==> src/rtl/piso_serializer_hs_pkg.sv <==
// piso_pkg: shared types and constants for the PISO serializer.
// No ports; provides state enum, clog2 helper and default width.
package piso_pkg;

  // Shared with the downstream 8-bit capture register.
  localparam int DEF_WIDTH = 8;

  typedef enum logic {
    IDLE  = 1'b0,
    SHIFT = 1'b1
  } state_t;

  function automatic int clog2(input int v);
    int r;
    int x;
    r = 0;
    x = v - 1;
    while (x > 0) begin
      r++;
      x = x >> 1;
    end
    return r;
  endfunction

endpackage

==> src/rtl/piso_serializer_hs_if.sv <==
// Word-in / bit-out handshake bundle of the serializer.
// master: upstream+downstream side; slave: the serializer.
interface piso_serializer_hs_if
  import piso_pkg::*;
#(
  parameter int WIDTH = DEF_WIDTH
);

  logic [WIDTH-1:0] DIN;
  logic             DIN_VALID;
  logic             DIN_READY;
  logic             SO;
  logic             SO_VALID;
  logic             SO_LAST;

  modport master (
    output DIN,
    output DIN_VALID,
    input  DIN_READY,
    input  SO,
    input  SO_VALID,
    input  SO_LAST
  );

  modport slave (
    input  DIN,
    input  DIN_VALID,
    output DIN_READY,
    output SO,
    output SO_VALID,
    output SO_LAST
  );

endinterface

==> src/rtl/piso_serializer_hs_bit_counter.sv <==
// piso_bit_counter: loadable down-counter, load value WIDTH-1.
// Ports: clk, rst_n, load, dec, cnt (bits left), zero flag.
module piso_bit_counter
  import piso_pkg::*;
#(
  parameter  int WIDTH = DEF_WIDTH,
  localparam int CW    = clog2(WIDTH)
) (
  input  logic          clk,
  input  logic          rst_n,
  input  logic          load,
  input  logic          dec,
  output logic [CW-1:0] cnt,
  output logic          zero
);

  always_ff @(posedge clk or negedge rst_n) begin
    if (!rst_n) begin
      cnt <= '0;
    end else if (load) begin
      cnt <= CW'(WIDTH - 1);
    end else if (dec && !zero) begin
      cnt <= cnt - CW'(1);
    end
  end

  assign zero = (cnt == '0);

endmodule

==> src/rtl/piso_serializer_hs.sv <==
// piso_serializer_hs: valid/ready word in, one bit per EN cycle out.
// Ports: C, CLR_N, EN, bus (DIN/DIN_VALID/DIN_READY/SO/SO_VALID/SO_LAST).
module piso_serializer_hs
  import piso_pkg::*;
#(
  parameter  int WIDTH     = DEF_WIDTH,
  parameter  bit MSB_FIRST = 1'b1,
  localparam int CW        = clog2(WIDTH)
) (
  input  logic                 C,
  input  logic                 CLR_N,
  input  logic                 EN,
  piso_serializer_hs_if.slave  bus
);

  state_t           state;
  state_t           state_nx;
  logic [WIDTH-1:0] sreg;
  logic [WIDTH-1:0] shifted;
  logic [CW-1:0]    cnt;
  logic             zero;
  logic             ready;
  logic             xfer;
  logic             busy;

  assign busy  = (state == SHIFT);
  assign ready = EN && (!busy || (busy && zero));
  assign xfer  = bus.DIN_VALID && ready;

  piso_bit_counter #(
    .WIDTH (WIDTH)
  ) u_cnt (
    .clk   (C),
    .rst_n (CLR_N),
    .load  (xfer),
    .dec   (EN && busy),
    .cnt   (cnt),
    .zero  (zero)
  );

  always_ff @(posedge C or negedge CLR_N) begin
    if (!CLR_N) begin
      state <= IDLE;
    end else begin
      state <= state_nx;
    end
  end

  always_comb begin
    state_nx = state;
    case (state)
      IDLE: begin
        if (xfer) begin
          state_nx = SHIFT;
        end
      end
      SHIFT: begin
        if (EN && zero && !xfer) begin
          state_nx = IDLE;
        end
      end
      default: state_nx = IDLE;
    endcase
  end

  always_comb begin
    shifted = '0;
    if (MSB_FIRST) begin
      shifted = {sreg[WIDTH-2:0], 1'b0};
    end else begin
      shifted = {1'b0, sreg[WIDTH-1:1]};
    end
  end

  // Cleared after the last bit so SO reads 0 in IDLE
  // straight from the register.
  always_ff @(posedge C or negedge CLR_N) begin
    if (!CLR_N) begin
      sreg <= '0;
    end else if (xfer) begin
      sreg <= bus.DIN;
    end else if (EN && busy) begin
      sreg <= zero ? '0 : shifted;
    end
  end

  assign bus.DIN_READY = ready;
  assign bus.SO        = MSB_FIRST ? sreg[WIDTH-1] : sreg[0];
  assign bus.SO_VALID  = busy;
  assign bus.SO_LAST   = busy && zero;

endmodule

==> src/flat_wrapper.sv <==
// flat-port wrapper written by rule: the top's interface ports become plain ports
module piso_serializer_hs_flat import piso_pkg::*;
#(
  parameter  int WIDTH     = DEF_WIDTH,
  parameter  bit MSB_FIRST = 1'b1,
  localparam int CW        = clog2(WIDTH)
)
  (C, CLR_N, EN, bus_DIN, bus_DIN_VALID, bus_DIN_READY, bus_SO, bus_SO_VALID, bus_SO_LAST);
  piso_serializer_hs_if #(.WIDTH(WIDTH)) bus_i ();
  input  logic C;
  input  logic CLR_N;
  input  logic EN;
  input wire logic [$bits(bus_i.DIN)-1:0] bus_DIN;
  input wire logic [$bits(bus_i.DIN_VALID)-1:0] bus_DIN_VALID;
  output wire logic [$bits(bus_i.DIN_READY)-1:0] bus_DIN_READY;
  output wire logic [$bits(bus_i.SO)-1:0] bus_SO;
  output wire logic [$bits(bus_i.SO_VALID)-1:0] bus_SO_VALID;
  output wire logic [$bits(bus_i.SO_LAST)-1:0] bus_SO_LAST;
  assign bus_i.DIN = bus_DIN;
  assign bus_i.DIN_VALID = bus_DIN_VALID;
  assign bus_DIN_READY = bus_i.DIN_READY;
  assign bus_SO = bus_i.SO;
  assign bus_SO_VALID = bus_i.SO_VALID;
  assign bus_SO_LAST = bus_i.SO_LAST;
  piso_serializer_hs #(.WIDTH(WIDTH), .MSB_FIRST(MSB_FIRST)) u_core (.C(C), .CLR_N(CLR_N), .EN(EN), .bus(bus_i));
endmodule
==> config.mk <==
export PLATFORM = ihp-sg13g2
export DESIGN_NAME = piso_serializer_hs_flat
export DESIGN_NICKNAME = d
export VERILOG_FILES = /design/src/rtl/piso_serializer_hs_pkg.sv /design/src/rtl/piso_serializer_hs_if.sv /design/src/rtl/piso_serializer_hs_bit_counter.sv /design/src/rtl/piso_serializer_hs.sv /design/src/flat_wrapper.sv
export SDC_FILE = /design/constraint.sdc
export NUM_CORES = 1
export LEC_CHECK = 0
export BUFFER_PORTS_ARGS = -buffer_cell sg13g2_buf_2
export CORE_AREA = 22 22 85 88
export CTS_BUF_LIST = sg13g2_buf_4
export DETAILED_ROUTE_END_ITERATION = 8
export DIE_AREA = 0 0 107 110
export GPL_ROUTABILITY_DRIVEN = 0
export PLACE_DENSITY_LB_ADDON = 0.2
export SLEW_MARGIN = 20
export SYNTH_ARGS = -nofsm -noshare
export SYNTH_HDL_FRONTEND = slang
export SYNTH_SLANG_ARGS = --single-unit
==> constraint.sdc <==
create_clock -name C -period 1 [get_ports C]
set_clock_uncertainty 0.15 [all_clocks]
set_input_delay 0.05 -clock C [delete_from_list [all_inputs] [get_ports C]]
set_output_delay 0.05 -clock C [all_outputs]
set_load 0.005 [all_outputs]
# Yosys cells after proc, flatten, opt, wreduce, memory -nomap -nowiden
# Cells that the tools add are included.
# W data, S select, Z words.
# word_totals
ff_bits,12
inputBits,12
out_inout_bits,4
elab_cells,27
# classes
addsub,1
n_mux,8
n_bitwise,1
reduce_logical,14
# ops
op,count
$mux W8,3
$logic_and A1 B1 Y1,7
$mux W3,2
$reduce_bool A2 Y1,2
$logic_not A1 Y1,3
$logic_not A3 Y1,1
$sub A3 B1 Y3 const B,1
$mux W1,2
$pmux W1 S2,1
$logic_or A1 B1 Y1,1
$not A1 Y1,1

# Longest topological paths before layout
# Gate-level depths: netlist (run 1).
# depth
depth_word,9
depth_mapped,5

# By module
# A second synthesis (run 1) with hierarchy kept.
# hier_totals
cells_unflattened,58
area_unflattened_um2,1173.9
# modules_own_cells
mod,instances,cells_each,area_each_um2,seq_area_each_um2
piso_serializer_hs,1,43,914.4,440.9
piso_bit_counter,1,15,259.5,147.0

# Least setup slack after synthesis (run 1)
# No wires, ideal clock.
# synth_path
kind,reg-to-reg
from,reg u_core.u_cnt.cnt[0]
to,reg u_core.sreg[0]
setup_ns,0.127
t_arrival_ns,0.618
t_required_ns,0.723
slack_ns,0.105
path_stages_with_launch,5
synth_period_minus_slack_ns,0.895
cell_sequence,dfrbpq_1 or3_1 a21o_1 buf_4 o21ai_1
# synth_between
elab_chain_len,6
# synth_lines
element,line_no,text
from (decl),piso_serializer_hs_bit_counter.sv:13,"output logic [CW-1:0] cnt,"
from (signal assigned),piso_serializer_hs_bit_counter.sv:21,cnt <= CW'(WIDTH - 1);
from (signal assigned),piso_serializer_hs_bit_counter.sv:23,cnt <= cnt - CW'(1);
$logic_not A3 Y1 (*),piso_serializer_hs_bit_counter.sv:27,assign zero = (cnt == '0);
$logic_and A1 B1 Y1 (*),piso_serializer_hs.sv:27,assign ready = EN && (!busy || (busy && zero));
$logic_or A1 B1 Y1 (*),piso_serializer_hs.sv:27,
$logic_and A1 B1 Y1 (*),piso_serializer_hs.sv:27,
$logic_and A1 B1 Y1 (*),piso_serializer_hs.sv:28,assign xfer = bus.DIN_VALID && ready;
$mux W8 or $reduce_bool A2 Y1 (tied branches),--,
to (signal assigned),piso_serializer_hs.sv:81,sreg <= bus.DIN;
to (signal assigned),piso_serializer_hs.sv:83,sreg <= zero ? '0 : shifted;
to (decl),piso_serializer_hs.sv:18,logic [WIDTH-1:0] sreg;
# Every way passes the cells marked *; elsewhere a longest branch is shown, timed or not.
# A chain may end at the register's enable or synchronous reset.

# Worst setup path after layout (run 1)
# layout_path
from,reg u_core.u_cnt.cnt[1]
to,out bus_SO_LAST
# layout_between
elab_chain_len,2
# layout_lines
element,line_no,text
$logic_not A3 Y1,piso_serializer_hs_bit_counter.sv:27,
$logic_and A1 B1 Y1,piso_serializer_hs.sv:90,assign bus.SO_LAST = busy && zero;
to (decl),flat_wrapper.sv:18,output wire logic [$bits(bus_i.SO_LAST)-1:0] bus_SO_LAST;
# Every way passes these cells.

==> summary.txt, run 1 <==
Outcome
  • Result of the run: complete, but fails checks
  • Failing checks: negative setup slack

Routing
  • Detailed Route Iter0 Violations: 31
  • Wirelength, routed: 2.31 mm
  • Via count: 598
  • Wire length per cell: 20.8 um
  • Via density: 5.39
  • First-pass detailed-route iteration total: 4
  • Remaining routing DRC violations: 0
  • Final ANT Viol Nets: 0

Clock tree
  • Clock Sinks: 12
  • Source-to-sink clock delay at the later pin of the worst-skew pair: 0.17 ns
  • Clock tree from TritonCTS: done
  • Clock tree root driver cell: buf_4
  • Clock Pin Slew Worst Setup and Hold Paths: 0.04 ns
  • Number of H-tree branching levels: 1
  • CTS Buf Count: 3
  • Maximum buffer depth of the clock tree: 2

Logic synthesis
  • Number of synthesized register bits: 12
  • Post-synthesis share of cell area spent on and, or, nand and nor gates: 0.153
  • Post-synthesis area per instance: 16.2 um2
  • Synth Flop Type: dfrbpq_1
  • Fraction of the mapped netlist area in compound gates: 0.197
  • Post-synthesis instance total: 74
  • Synth warn: 1
  • Top cells by instance count after synthesis: dfrbpq_1 (12), inv_1 (12), o21ai_1 (12)
  • Largest area contributor in the synthesized netlist: dfrbpq_1
  • Xor-xnor portion of the synthesized cell area: 0
  • Combinational family with the most area after synthesis: compound AO/OA/AOI/OAI gates
  • Ranking of synthesized cells by area: dfrbpq_1 (49%), o21ai_1 (9.1%), and3_1 (7.4%)
  • Post-Syn Nets: 86
  • Synth unique cells: 18
  • Register area share after synthesis: 0.492
  • Syn Std Cell Area: 0.00120 mm2
  • Yosys top cell area share: 0.492
  • Portion of netlist area occupied by mux cells: 0.0319

Timing
  • Setup-violating endpoint count in the final report: 4
  • Achievable frequency: 0.986 GHz
  • Tightest Pin Transition: 0.190 ns
  • Final slew viol count: 0
  • Post-route minimum period: 1.01 ns
  • Final worst setup slack: -0.0145 ns
  • Pins over their fanout limit: 0
  • Slew Limit Headroom: 0.924
  • Share of the clock period used by the worst path: 1.01
  • Setup repair after global routing missed its margin: true
  • Total negative slack: -0.0321 ns
  • Final hold violations: 0

Global route
  • First-pass GRT wire length: 3.78 mm
  • Via count of the first global-routing pass: 657
  • Number of antenna violations at the first check in global routing: 0
  • Total congestion overflow after global routing: 0
  • GRT Total Usage: 0.0293
  • Largest net degree at the start of global routing: 9

Run
  • Number of max-cap violations: 0

Hold path
  • Hold crit path type: in -> reg
  • Startpoint of the most critical hold path: bus_DIN_VALID

Cells and area
  • Post-route core utilization: 0.403
  • Post-synthesis to final-layout area growth: 36.3%
  • Non-filler instance count after layout: 111
  • Finished Cell Area: 0.00163 mm2
  • Number of antenna diodes: 0
  • Share of layout cells above drive strength 1: 0.243
  • Final Net Count: 125
  • Number of filler instances in the final layout: 274

Floorplan
  • Die Area: 0.0118 mm2
  • Tap cell count: 0
  • Die W: 107 um
  • I/O pin total: 16
  • Area of the core: 0.00404 mm2
  • Die boundary height: 110 um
  • Number of rows created at floorplan: 17
  • Initial standard-cell utilization of the core: 0.296

Power
  • Largest vdd supply drop: 7.96 mV
  • Leak pwr: 158 nW
  • Power per cell area: 1200 mW/mm2

Placement
  • Placed wire-length estimate: 1.76 mm
  • Count of port buffers added during placement: 15
  • Cell area reported after detailed placement: 0.00134 mm2
  • Placed Instances: 95

Worst setup path
  • Kind of launch point of the worst setup path: flip-flop
  • Data arrival at the endpoint of the critical path: 0.81 ns
  • Worst flop-to-flop path startpoint: u_core.u_cnt.cnt[1]$_DFFE_PN0P_
  • Type of destination of the critical path: output port
  • Path type of the worst setup path: reg -> out
  • Worst endpoint required time: 0.80 ns
  • Critical Path Start: u_core.u_cnt.cnt[1]$_DFFE_PN0P_
  • Critical-path maximum fanout: 4
per-layer routing:
layer | part of all wire | track usage | up-vias | routed length [um]
Metal2 | 0.53 | 0.0719 | 259 | 1220
Metal4 | 0.0035 | 0 | 0 | 8
Metal5 | 0 | 0 | - | 0
Metal3 | 0.47 | 0.0478 | 2 | 1070
Metal1 | - | - | 337 | -
report_power, final:
| group | total, W | switching [W] | internal, W |
|---|---|---|---|
| Clock | 0.000206 | 0.0000958 | 0.000110 |
| Combinational | 0.000730 | 0.000311 | 0.000418 |
| Sequential | 0.00101 | 0.0000775 | 0.000937 |
critical path, cell delays in order, from the launching register on:
cell      delay (ns)
dfrbpq_1        0.18
or3_1           0.18
buf_8           0.10
buf_16          0.07
nor2_2          0.04
buf_2           0.07
sequential cells by signal, indices dropped and copies added, names as in the netlist:
register and count:
u_core.bus.SO_VALID 1, u_core.sreg 8, u_core.u_cnt.cnt 3
kinds of logic (layout without fill, tap and decap cells):
group / Yosys count / in the layout
AOI/OAI and AO/OA: 24 / 24
buffers and inverters: 18 / 55
DFF: 12 / 12
muxes: 2 / 2
and+or+nand+nor: 18 / 18
timing repair:
action,in CTS,in global routing
hold buffers,10,0
setup buffers,3,0
resized for setup,4,2
pin swaps,1,1
endpoints found under the setup margin,2,12
hold endpoints to repair,16,0
gates cloned,0,0
worst paths after layout:
kind | to | slack [ns] | cells after the start
hold / removal | u_core.u_cnt.cnt[1]$_DFFE_PN0P_ | 0.004 | 4
min in group asynchronous | u_core.sreg[5]$_DFFE_PN0P_ | 0.32 | 2
setup reg to reg | u_core.sreg[1]$_DFFE_PN0P_ | -0.01 | 6
hold reg to reg | u_core.sreg[0]$_DFFE_PN0P_ | 0.14 | 2
max in group asynchronous | u_core.u_cnt.cnt[2]$_DFFE_PN0P_ | 0.19 | 3
setup / recovery | bus_SO_LAST | -0.01 | 5
stage by stage:
step	worst slack (ns)	power (W)	hold WS [ns]
floorplan	0.105	0.00142	-0.00299
global placement	0.0444	0.00157	0.0765
detailed placement	0.0305	0.00158	0.0748
CTS	-0.0211	0.00196	0.00241
global route	-0.0672	0.00208	0.0283
finish	-0.0145	0.00195	0.00443
cell type report:
type / count / area, um2 / area share
flip-flops and latches: 12 / 590 / 0.362
repair buffers: 40 / 470 / 0.288
multi-input cells: 44 / 461 / 0.283
inverters: 12 / 65.3 / 0.0401
clock buffers: 3 / 43.5 / 0.0267
cells in the final DEF, fill, tap and decap left out, drive strengths merged:
cell type	n
dfrbpq	12
and3	7
a21oi	3
dlygate4sd3	10
nor4	1
mux2	2
nand2b	1
or3	1
a22oi	8
nor2	2
and2	2
a21o	1
buf	33
inv	12
nand2	4
o21ai	12
Power figures use the tool's default switching activity.
==> inputs of run 2 (changes only) <==
--- a/config.mk
+++ b/config.mk
@@ -6,6 +6,8 @@
 export NUM_CORES = 1
 export LEC_CHECK = 0
 export BUFFER_PORTS_ARGS = -buffer_cell sg13g2_buf_2
+export CELL_PAD_IN_SITES_DETAIL_PLACEMENT = 1
+export CELL_PAD_IN_SITES_GLOBAL_PLACEMENT = 1
 export CORE_AREA = 22 22 85 88
 export CTS_BUF_LIST = sg13g2_buf_4
 export DETAILED_ROUTE_END_ITERATION = 8
==> summary.txt, run 2 (synthesis gave the netlist of run 1 again) <==
Global route
  • Total congestion overflow after global routing: 0
  • Number of antenna violations at the first check in global routing: 0
  • Via count of the first global-routing pass: 635
  • GRT Total Usage: 0.0317
  • Largest net degree at the start of global routing: 9
  • First-pass GRT wire length: 3.95 mm

Power
  • Power per cell area: 1180 mW/mm2
  • Final total power: 0.00188 W
  • Leak pwr: 152 nW
  • Largest vdd supply drop: 6.56 mV

Routing
  • Remaining routing DRC violations: 0
  • First-pass detailed-route iteration total: 4
  • Final ANT Viol Nets: 0
  • Wire length per cell: 22.4 um
  • Wirelength, routed: 2.49 mm
  • Via count: 609
  • Detailed Route Iter0 Violations: 50
  • Via density: 5.49

Worst setup path
  • Worst endpoint required time: 0.80 ns
  • R2R Path End: u_core.sreg[5]$_DFFE_PN0P_
  • Critical Path, Cell by Cell: or3_1 -> buf_2 -> buf_8 -> nor2_2 -> buf_2
  • Worst reg-to-reg setup slack: 0.02 ns
  • CP Buf/Inv Count: 3
  • Critical-path cell with the highest stage delay: dfrbpq_1
  • Worst Reg2Reg Path Length in Cells: 6
  • Worst flop-to-flop path startpoint: u_core.u_cnt.cnt[1]$_DFFE_PN0P_
  • Most repeated library cell on the critical path: buf_2
  • Data arrival at the endpoint of the critical path: 0.80 ns
  • Kind of launch point of the worst setup path: flip-flop
  • Worst path top cell family by delay: buffers and inverters
  • Worst stage delay on the critical path: 0.18 ns
  • Critical-path maximum fanout: 4
  • Type of destination of the critical path: output port
  • Path type of the worst setup path: reg -> out

Floorplan
  • Die Area: 0.0118 mm2
  • Area of the core: 0.00404 mm2
  • Tap cell count: 0
  • Die boundary height: 110 um
  • Initial standard-cell utilization of the core: 0.296
  • I/O pin total: 16
  • Die W: 107 um
  • Number of rows created at floorplan: 17

Clock tree
  • Clock tree root driver cell: buf_4
  • Source-to-sink clock delay at the later pin of the worst-skew pair: 0.17 ns
  • Maximum buffer depth of the clock tree: 2
  • Clock Pin Slew Worst Setup and Hold Paths: 0.04 ns
  • CTS Buf Count: 3
  • Clock tree from TritonCTS: done
  • Clock Sinks: 12
  • Number of H-tree branching levels: 1

Cells and area
  • Post-synthesis to final-layout area growth: 34.0%
  • Final Net Count: 125
  • Share of layout cells above drive strength 1: 0.243
  • Number of filler instances in the final layout: 291
  • Commonest cells after routing, fill and taps aside: buf_2 (20), inv_1 (12), o21ai_1 (12), dfrbpq_1 (12), dlygate4sd3_1 (10)
  • Commonest non-fill, non-tap cell in the layout: buf_2
  • Number of antenna diodes: 0
  • Finished Cell Area: 0.00160 mm2
  • Number of flip-flops in the largest register: 8
  • Top reg by flops: u_core.sreg

Hold path
  • Hold crit path type: in -> reg
  • Cell count of the worst hold path: 4
  • Startpoint of the most critical hold path: bus_DIN_VALID
  • Hold-critical path endpoint: u_core.u_cnt.cnt[1]$_DFFE_PN0P_

Timing
  • Setup repair after global routing missed its margin: true
  • Tightest Pin Transition: 0.193 ns
  • Post-route minimum period: 0.999 ns
  • Final slew viol count: 0
  • Pins over their fanout limit: 0
  • Share of the clock period used by the worst path: 0.999
  • Final worst setup slack: 0.00113 ns
  • Slew Limit Headroom: 0.923
  • Achievable frequency: 1.00 GHz
  • Setup-violating endpoint count in the final report: 0
  • Final hold violations: 0
  • Final Hold Slack: 0.0218 ns

Outcome
  • Result of the run: complete, no violations

Run
  • Number of max-cap violations: 0

Placement
  • Placed wire-length estimate: 1.90 mm
  • Cell area reported after detailed placement: 0.00135 mm2
  • Post-Place Setup Slack: 0.0346 ns
  • Count of port buffers added during placement: 15
run 2: cell count changes in the layout (fill, tap and decap cells not counted):
cell,previous run,this run
buf_16,1,0
buf_2,19,20
dfrbpq_1,11,12
dfrbpq_2,1,0
nor4_1,1,0
nor4_2,0,1
run 2: worst max-delay path by stage:
stage | start | end | cells after the start | slack [ns]
floorplan | u_core.u_cnt.cnt[0]$_DFFE_PN0P_ | u_core.sreg[0]$_DFFE_PN0P_ | 4 | 0.11
global placement | u_core.bus.SO_VALID$_DFF_PN0_ | u_core.sreg[4]$_DFFE_PN0P_ | 4 | 0.05
detailed placement | u_core.u_cnt.cnt[0]$_DFFE_PN0P_ | u_core.sreg[2]$_DFFE_PN0P_ | 3 | 0.03
CTS | u_core.u_cnt.cnt[1]$_DFFE_PN0P_ | bus_SO_LAST | 5 | -0.01
global route | u_core.u_cnt.cnt[1]$_DFFE_PN0P_ | bus_SO_LAST | 5 | -0.05
finish | u_core.u_cnt.cnt[1]$_DFFE_PN0P_ | bus_SO_LAST | 5 | 0.001
run 2: metal layers:
layer   up-vias  routed length [um]  global-route usage
Metal1      337                   -                   -
Metal2      266                1420              0.0862
Metal3        6                1040              0.0452
Metal4        0                  37                   0
Metal5        -                   0                   0
run 2: timing repair:
item	CTS	global route
setup buffers	1	2
resized for setup	4	1
pin swaps	2	1
endpoints found under the setup margin	1	9
hold buffers	10	0
endpoints found under the hold margin	15	0
run 2: tightest hold or removal path: cells and delay by family:
kind | cells | cell delay (ns)
buf+inv | 1 | 0.08
compound gates | 1 | 0.06
simple gates | 2 | 0.12
run 2: layout make-up:
| cell class | count | area (um2) | share of cell area |
|---|---|---|---|
| Clock buffer | 3 | 43.5 | 0.0272 |
| Timing Repair Buffer | 40 | 434 | 0.271 |
| Inverter | 12 | 65.3 | 0.0408 |
| Sequential cell | 12 | 588 | 0.367 |
| Multi-Input combinational cell | 44 | 472 | 0.294 |
run 2: metrics by stage:
step	setup TNS, ns	util	std cells
floorplan	0	-	74
global placement	0	0.334	96
detailed placement	0	0.334	96
CTS	-0.00978	0.390	109
global route	-0.245	0.396	111
finish	0	0.396	111
run 2: report_power, final:
group | total (W) | internal [W] | switching, W
clock | 0.000213 | 0.000110 | 0.000102
sequential | 0.00101 | 0.000933 | 0.0000758
combinational | 0.000662 | 0.000351 | 0.000311
==> inputs of run 3 (changes only) <==
--- a/config.mk
+++ b/config.mk
@@ -5,6 +5,7 @@
 export SDC_FILE = /design/constraint.sdc
 export NUM_CORES = 1
 export LEC_CHECK = 0
+export ABC_AREA = 1
 export BUFFER_PORTS_ARGS = -buffer_cell sg13g2_buf_2
 export CELL_PAD_IN_SITES_DETAIL_PLACEMENT = 1
 export CELL_PAD_IN_SITES_GLOBAL_PLACEMENT = 1
@@ -14,6 +15,7 @@
 export DIE_AREA = 0 0 107 110
 export GPL_ROUTABILITY_DRIVEN = 0
 export PLACE_DENSITY_LB_ADDON = 0.2
+export SKIP_LAST_GASP = 1
 export SLEW_MARGIN = 20
 export SYNTH_ARGS = -nofsm -noshare
 export SYNTH_HDL_FRONTEND = slang
==> summary.txt, run 3 <==
Logic synthesis
  • Ranking of synthesized cells by area: dfrbpq_1 (46%), nand2_1 (14%), nand3_1 (11%)
  • Number of synthesized register bits: 12
  • Register area share after synthesis: 0.457
  • Post-synthesis area per instance: 13.8 um2
  • Post-synthesis instance total: 93
  • Largest area contributor in the synthesized netlist: dfrbpq_1
  • Post-Syn Nets: 105
  • Yosys top cell area share: 0.457
  • Syn Std Cell Area: 0.00129 mm2
  • Synth unique cells: 14
  • Synth Flop Type: dfrbpq_1
  • Synth warn: 1
  • Top-count cell post-synth: nand2_1
  • Top cells by instance count after synthesis: nand2_1 (25), nand3_1 (15), inv_1 (14)

Worst setup path
  • Critical Path Start: u_core.u_cnt.cnt[1]$_DFFE_PN0P_
  • Kind of launch point of the worst setup path: flip-flop
  • Critical-path maximum fanout: 5
  • Worst path top cell family by delay: simple AND/OR/NAND/NOR gates
  • Data arrival at the endpoint of the critical path: 0.91 ns
  • Path type of the worst setup path: reg -> reg
  • Worst flop-to-flop path startpoint: u_core.u_cnt.cnt[1]$_DFFE_PN0P_
  • Type of destination of the critical path: flip-flop
  • Worst endpoint required time: 0.91 ns
  • Worst stage delay on the critical path: 0.19 ns
  • CP Buf/Inv Count: 1
  • Most repeated library cell on the critical path: nand2_2
  • Critical Path, Cell by Cell: nor2_2 -> nand2_2 -> nand2_2 -> nand2_2 -> buf_8 -> nand2_2 -> nand3_1 -> nand2_1
  • Critical-path cell with the highest stage delay: dfrbpq_2

Cells and area
  • Post-route core utilization: 0.408
  • Post-synthesis to final-layout area growth: 28.2%
  • Number of filler instances in the final layout: 308
  • Number of flip-flops in the largest register: 8
  • Share of layout cells above drive strength 1: 0.333
  • Top reg by flops: u_core.sreg
  • Commonest cells after routing, fill and taps aside: nand2_1 (25), buf_2 (18), nand3_1 (15)
  • Commonest non-fill, non-tap cell in the layout: nand2_1
  • Final Net Count: 143
  • Number of antenna diodes: 0

Timing
  • Post-route minimum period: 1.00 ns
  • Slew Limit Headroom: 0.946
  • Final worst setup slack: -0.000796 ns
  • Setup-violating endpoint count in the final report: 1
  • Share of the clock period used by the worst path: 1.00
  • Total negative slack: -0.000796 ns
  • Final slew viol count: 0
  • Setup repair after global routing missed its margin: true
  • Pins over their fanout limit: 0
  • Final Hold Slack: -0.00208 ns
  • Achievable frequency: 0.999 GHz
  • Final hold violations: 1
  • Tightest Pin Transition: 0.136 ns

Clock tree
  • Maximum buffer depth of the clock tree: 2
  • Number of H-tree branching levels: 1
  • Clock Sinks: 12
  • CTS Buf Count: 3
  • Clock Pin Slew Worst Setup and Hold Paths: 0.05 ns
  • Clock tree root driver cell: buf_4
  • Source-to-sink clock delay at the later pin of the worst-skew pair: 0.17 ns
  • Clock tree from TritonCTS: done

Floorplan
  • Area of the core: 0.00404 mm2
  • Die W: 107 um
  • Number of rows created at floorplan: 17
  • Tap cell count: 0
  • Die boundary height: 110 um
  • I/O pin total: 16
  • Initial standard-cell utilization of the core: 0.318
  • Die Area: 0.0118 mm2

Global route
  • GRT Total Usage: 0.0333
  • Via count of the first global-routing pass: 732
  • First-pass GRT wire length: 4.29 mm
  • Largest net degree at the start of global routing: 8
  • Number of antenna violations at the first check in global routing: 0
  • Total congestion overflow after global routing: 0

Routing
  • Wirelength, routed: 2.68 mm
  • Via count: 656
  • Wire length per cell: 20.8 um
  • Metal4 routed wirelength: 0 um
  • Remaining routing DRC violations: 0
  • Metal3 routed WL: 1.17 mm
  • Routed length on Metal2: 1.51 mm
  • Via density: 5.09
  • First-pass detailed-route iteration total: 3
  • Final ANT Viol Nets: 0
  • Detailed Route Iter0 Violations: 28

Power
  • Final total power: 0.00190 W
  • Power per cell area: 1150 mW/mm2
  • Leak pwr: 146 nW
  • Largest vdd supply drop: 19.2 mV

Outcome
  • Result of the run: complete, but fails checks
  • Failing checks: negative hold slack, negative setup slack

Hold path
  • Startpoint of the most critical hold path: bus_DIN[3]
  • Hold crit path type: in -> reg

Placement
  • Post-Place Setup Slack: 0.00535 ns
  • Count of port buffers added during placement: 15
  • Placed wire-length estimate: 2.13 mm

Run
  • Number of max-cap violations: 0
[run 3: metal layers]
metal   part of all wire  vias to the layer above  GRT usage
Metal4                 0                        0          0
Metal3              0.44                        0     0.0551
Metal1                 -                      370          -
Metal5                 0                        -          0
Metal2              0.56                      286     0.0809
[run 3: cell type report]
class	count	area (um2)	area share
Clock buffer	3	43.5	0.0264
Inverter	17	112	0.0682
Multi-Input combinational cell	62	544	0.330
Sequential cell	12	593	0.360
Timing Repair Buffer	35	356	0.216
[run 3: per-stage QoR]
step	instances	hold slack, ns	area (um2)
final	129	-0.00208	1650
after global routing	129	0.0219	1650
after CTS	126	0.00340	1600
after detailed placement	118	0.0902	1470
after global placement	118	0.0829	1470
after floorplan	93	-0.00299	1290
[run 3: path summary, 6_finish.rpt]
check                                                  end  slack, ns  cells past startpoint
hold reg to reg                 u_core.sreg[0]$_DFFE_PN0P_       0.15                      2
hold / removal                  u_core.sreg[3]$_DFFE_PN0P_     -0.002                      5
setup / recovery                u_core.sreg[6]$_DFFE_PN0P_    -0.0008                      8
min in group asynchronous       u_core.sreg[0]$_DFFE_PN0P_       0.33                      2
setup reg to reg                u_core.sreg[6]$_DFFE_PN0P_    -0.0008                      8
max in group asynchronous  u_core.u_cnt.cnt[1]$_DFFE_PN0P_       0.19                      3
[run 3: what timing repair did]
| action | 4_1_cts | 5_1_grt |
|---|---|---|
| gates resized for setup | 4 | 4 |
| pin swaps | 1 | 3 |
| setup endpoints to repair | 8 | 11 |
| cloned | 0 | 0 |
| hold buffers | 4 | 0 |
| setup buffers | 1 | 3 |
| hold endpoints to repair | 9 | 0 |
[run 3: worst min-delay path, cell delays in order]
cell and delay [ns]:
buf_2 0.06, inv_1 0.03, nand3_1 0.07, nand3_1 0.05, nand2_1 0.04
[run 3: where the power goes]
group / switching (W) / internal, W / total, W
Sequential: 0.0000870 / 0.000957 / 0.00104
Combinational: 0.000343 / 0.000301 / 0.000644
Clock: 0.000105 / 0.000111 / 0.000216
[run 3: cell families after synthesis]
family                 after synthesis  synth area share
AOI/OAI and AO/OA                    7            0.0494
and+or+nand+nor                     55             0.370
DFF                                 12             0.457
buffers and inverters               19             0.124
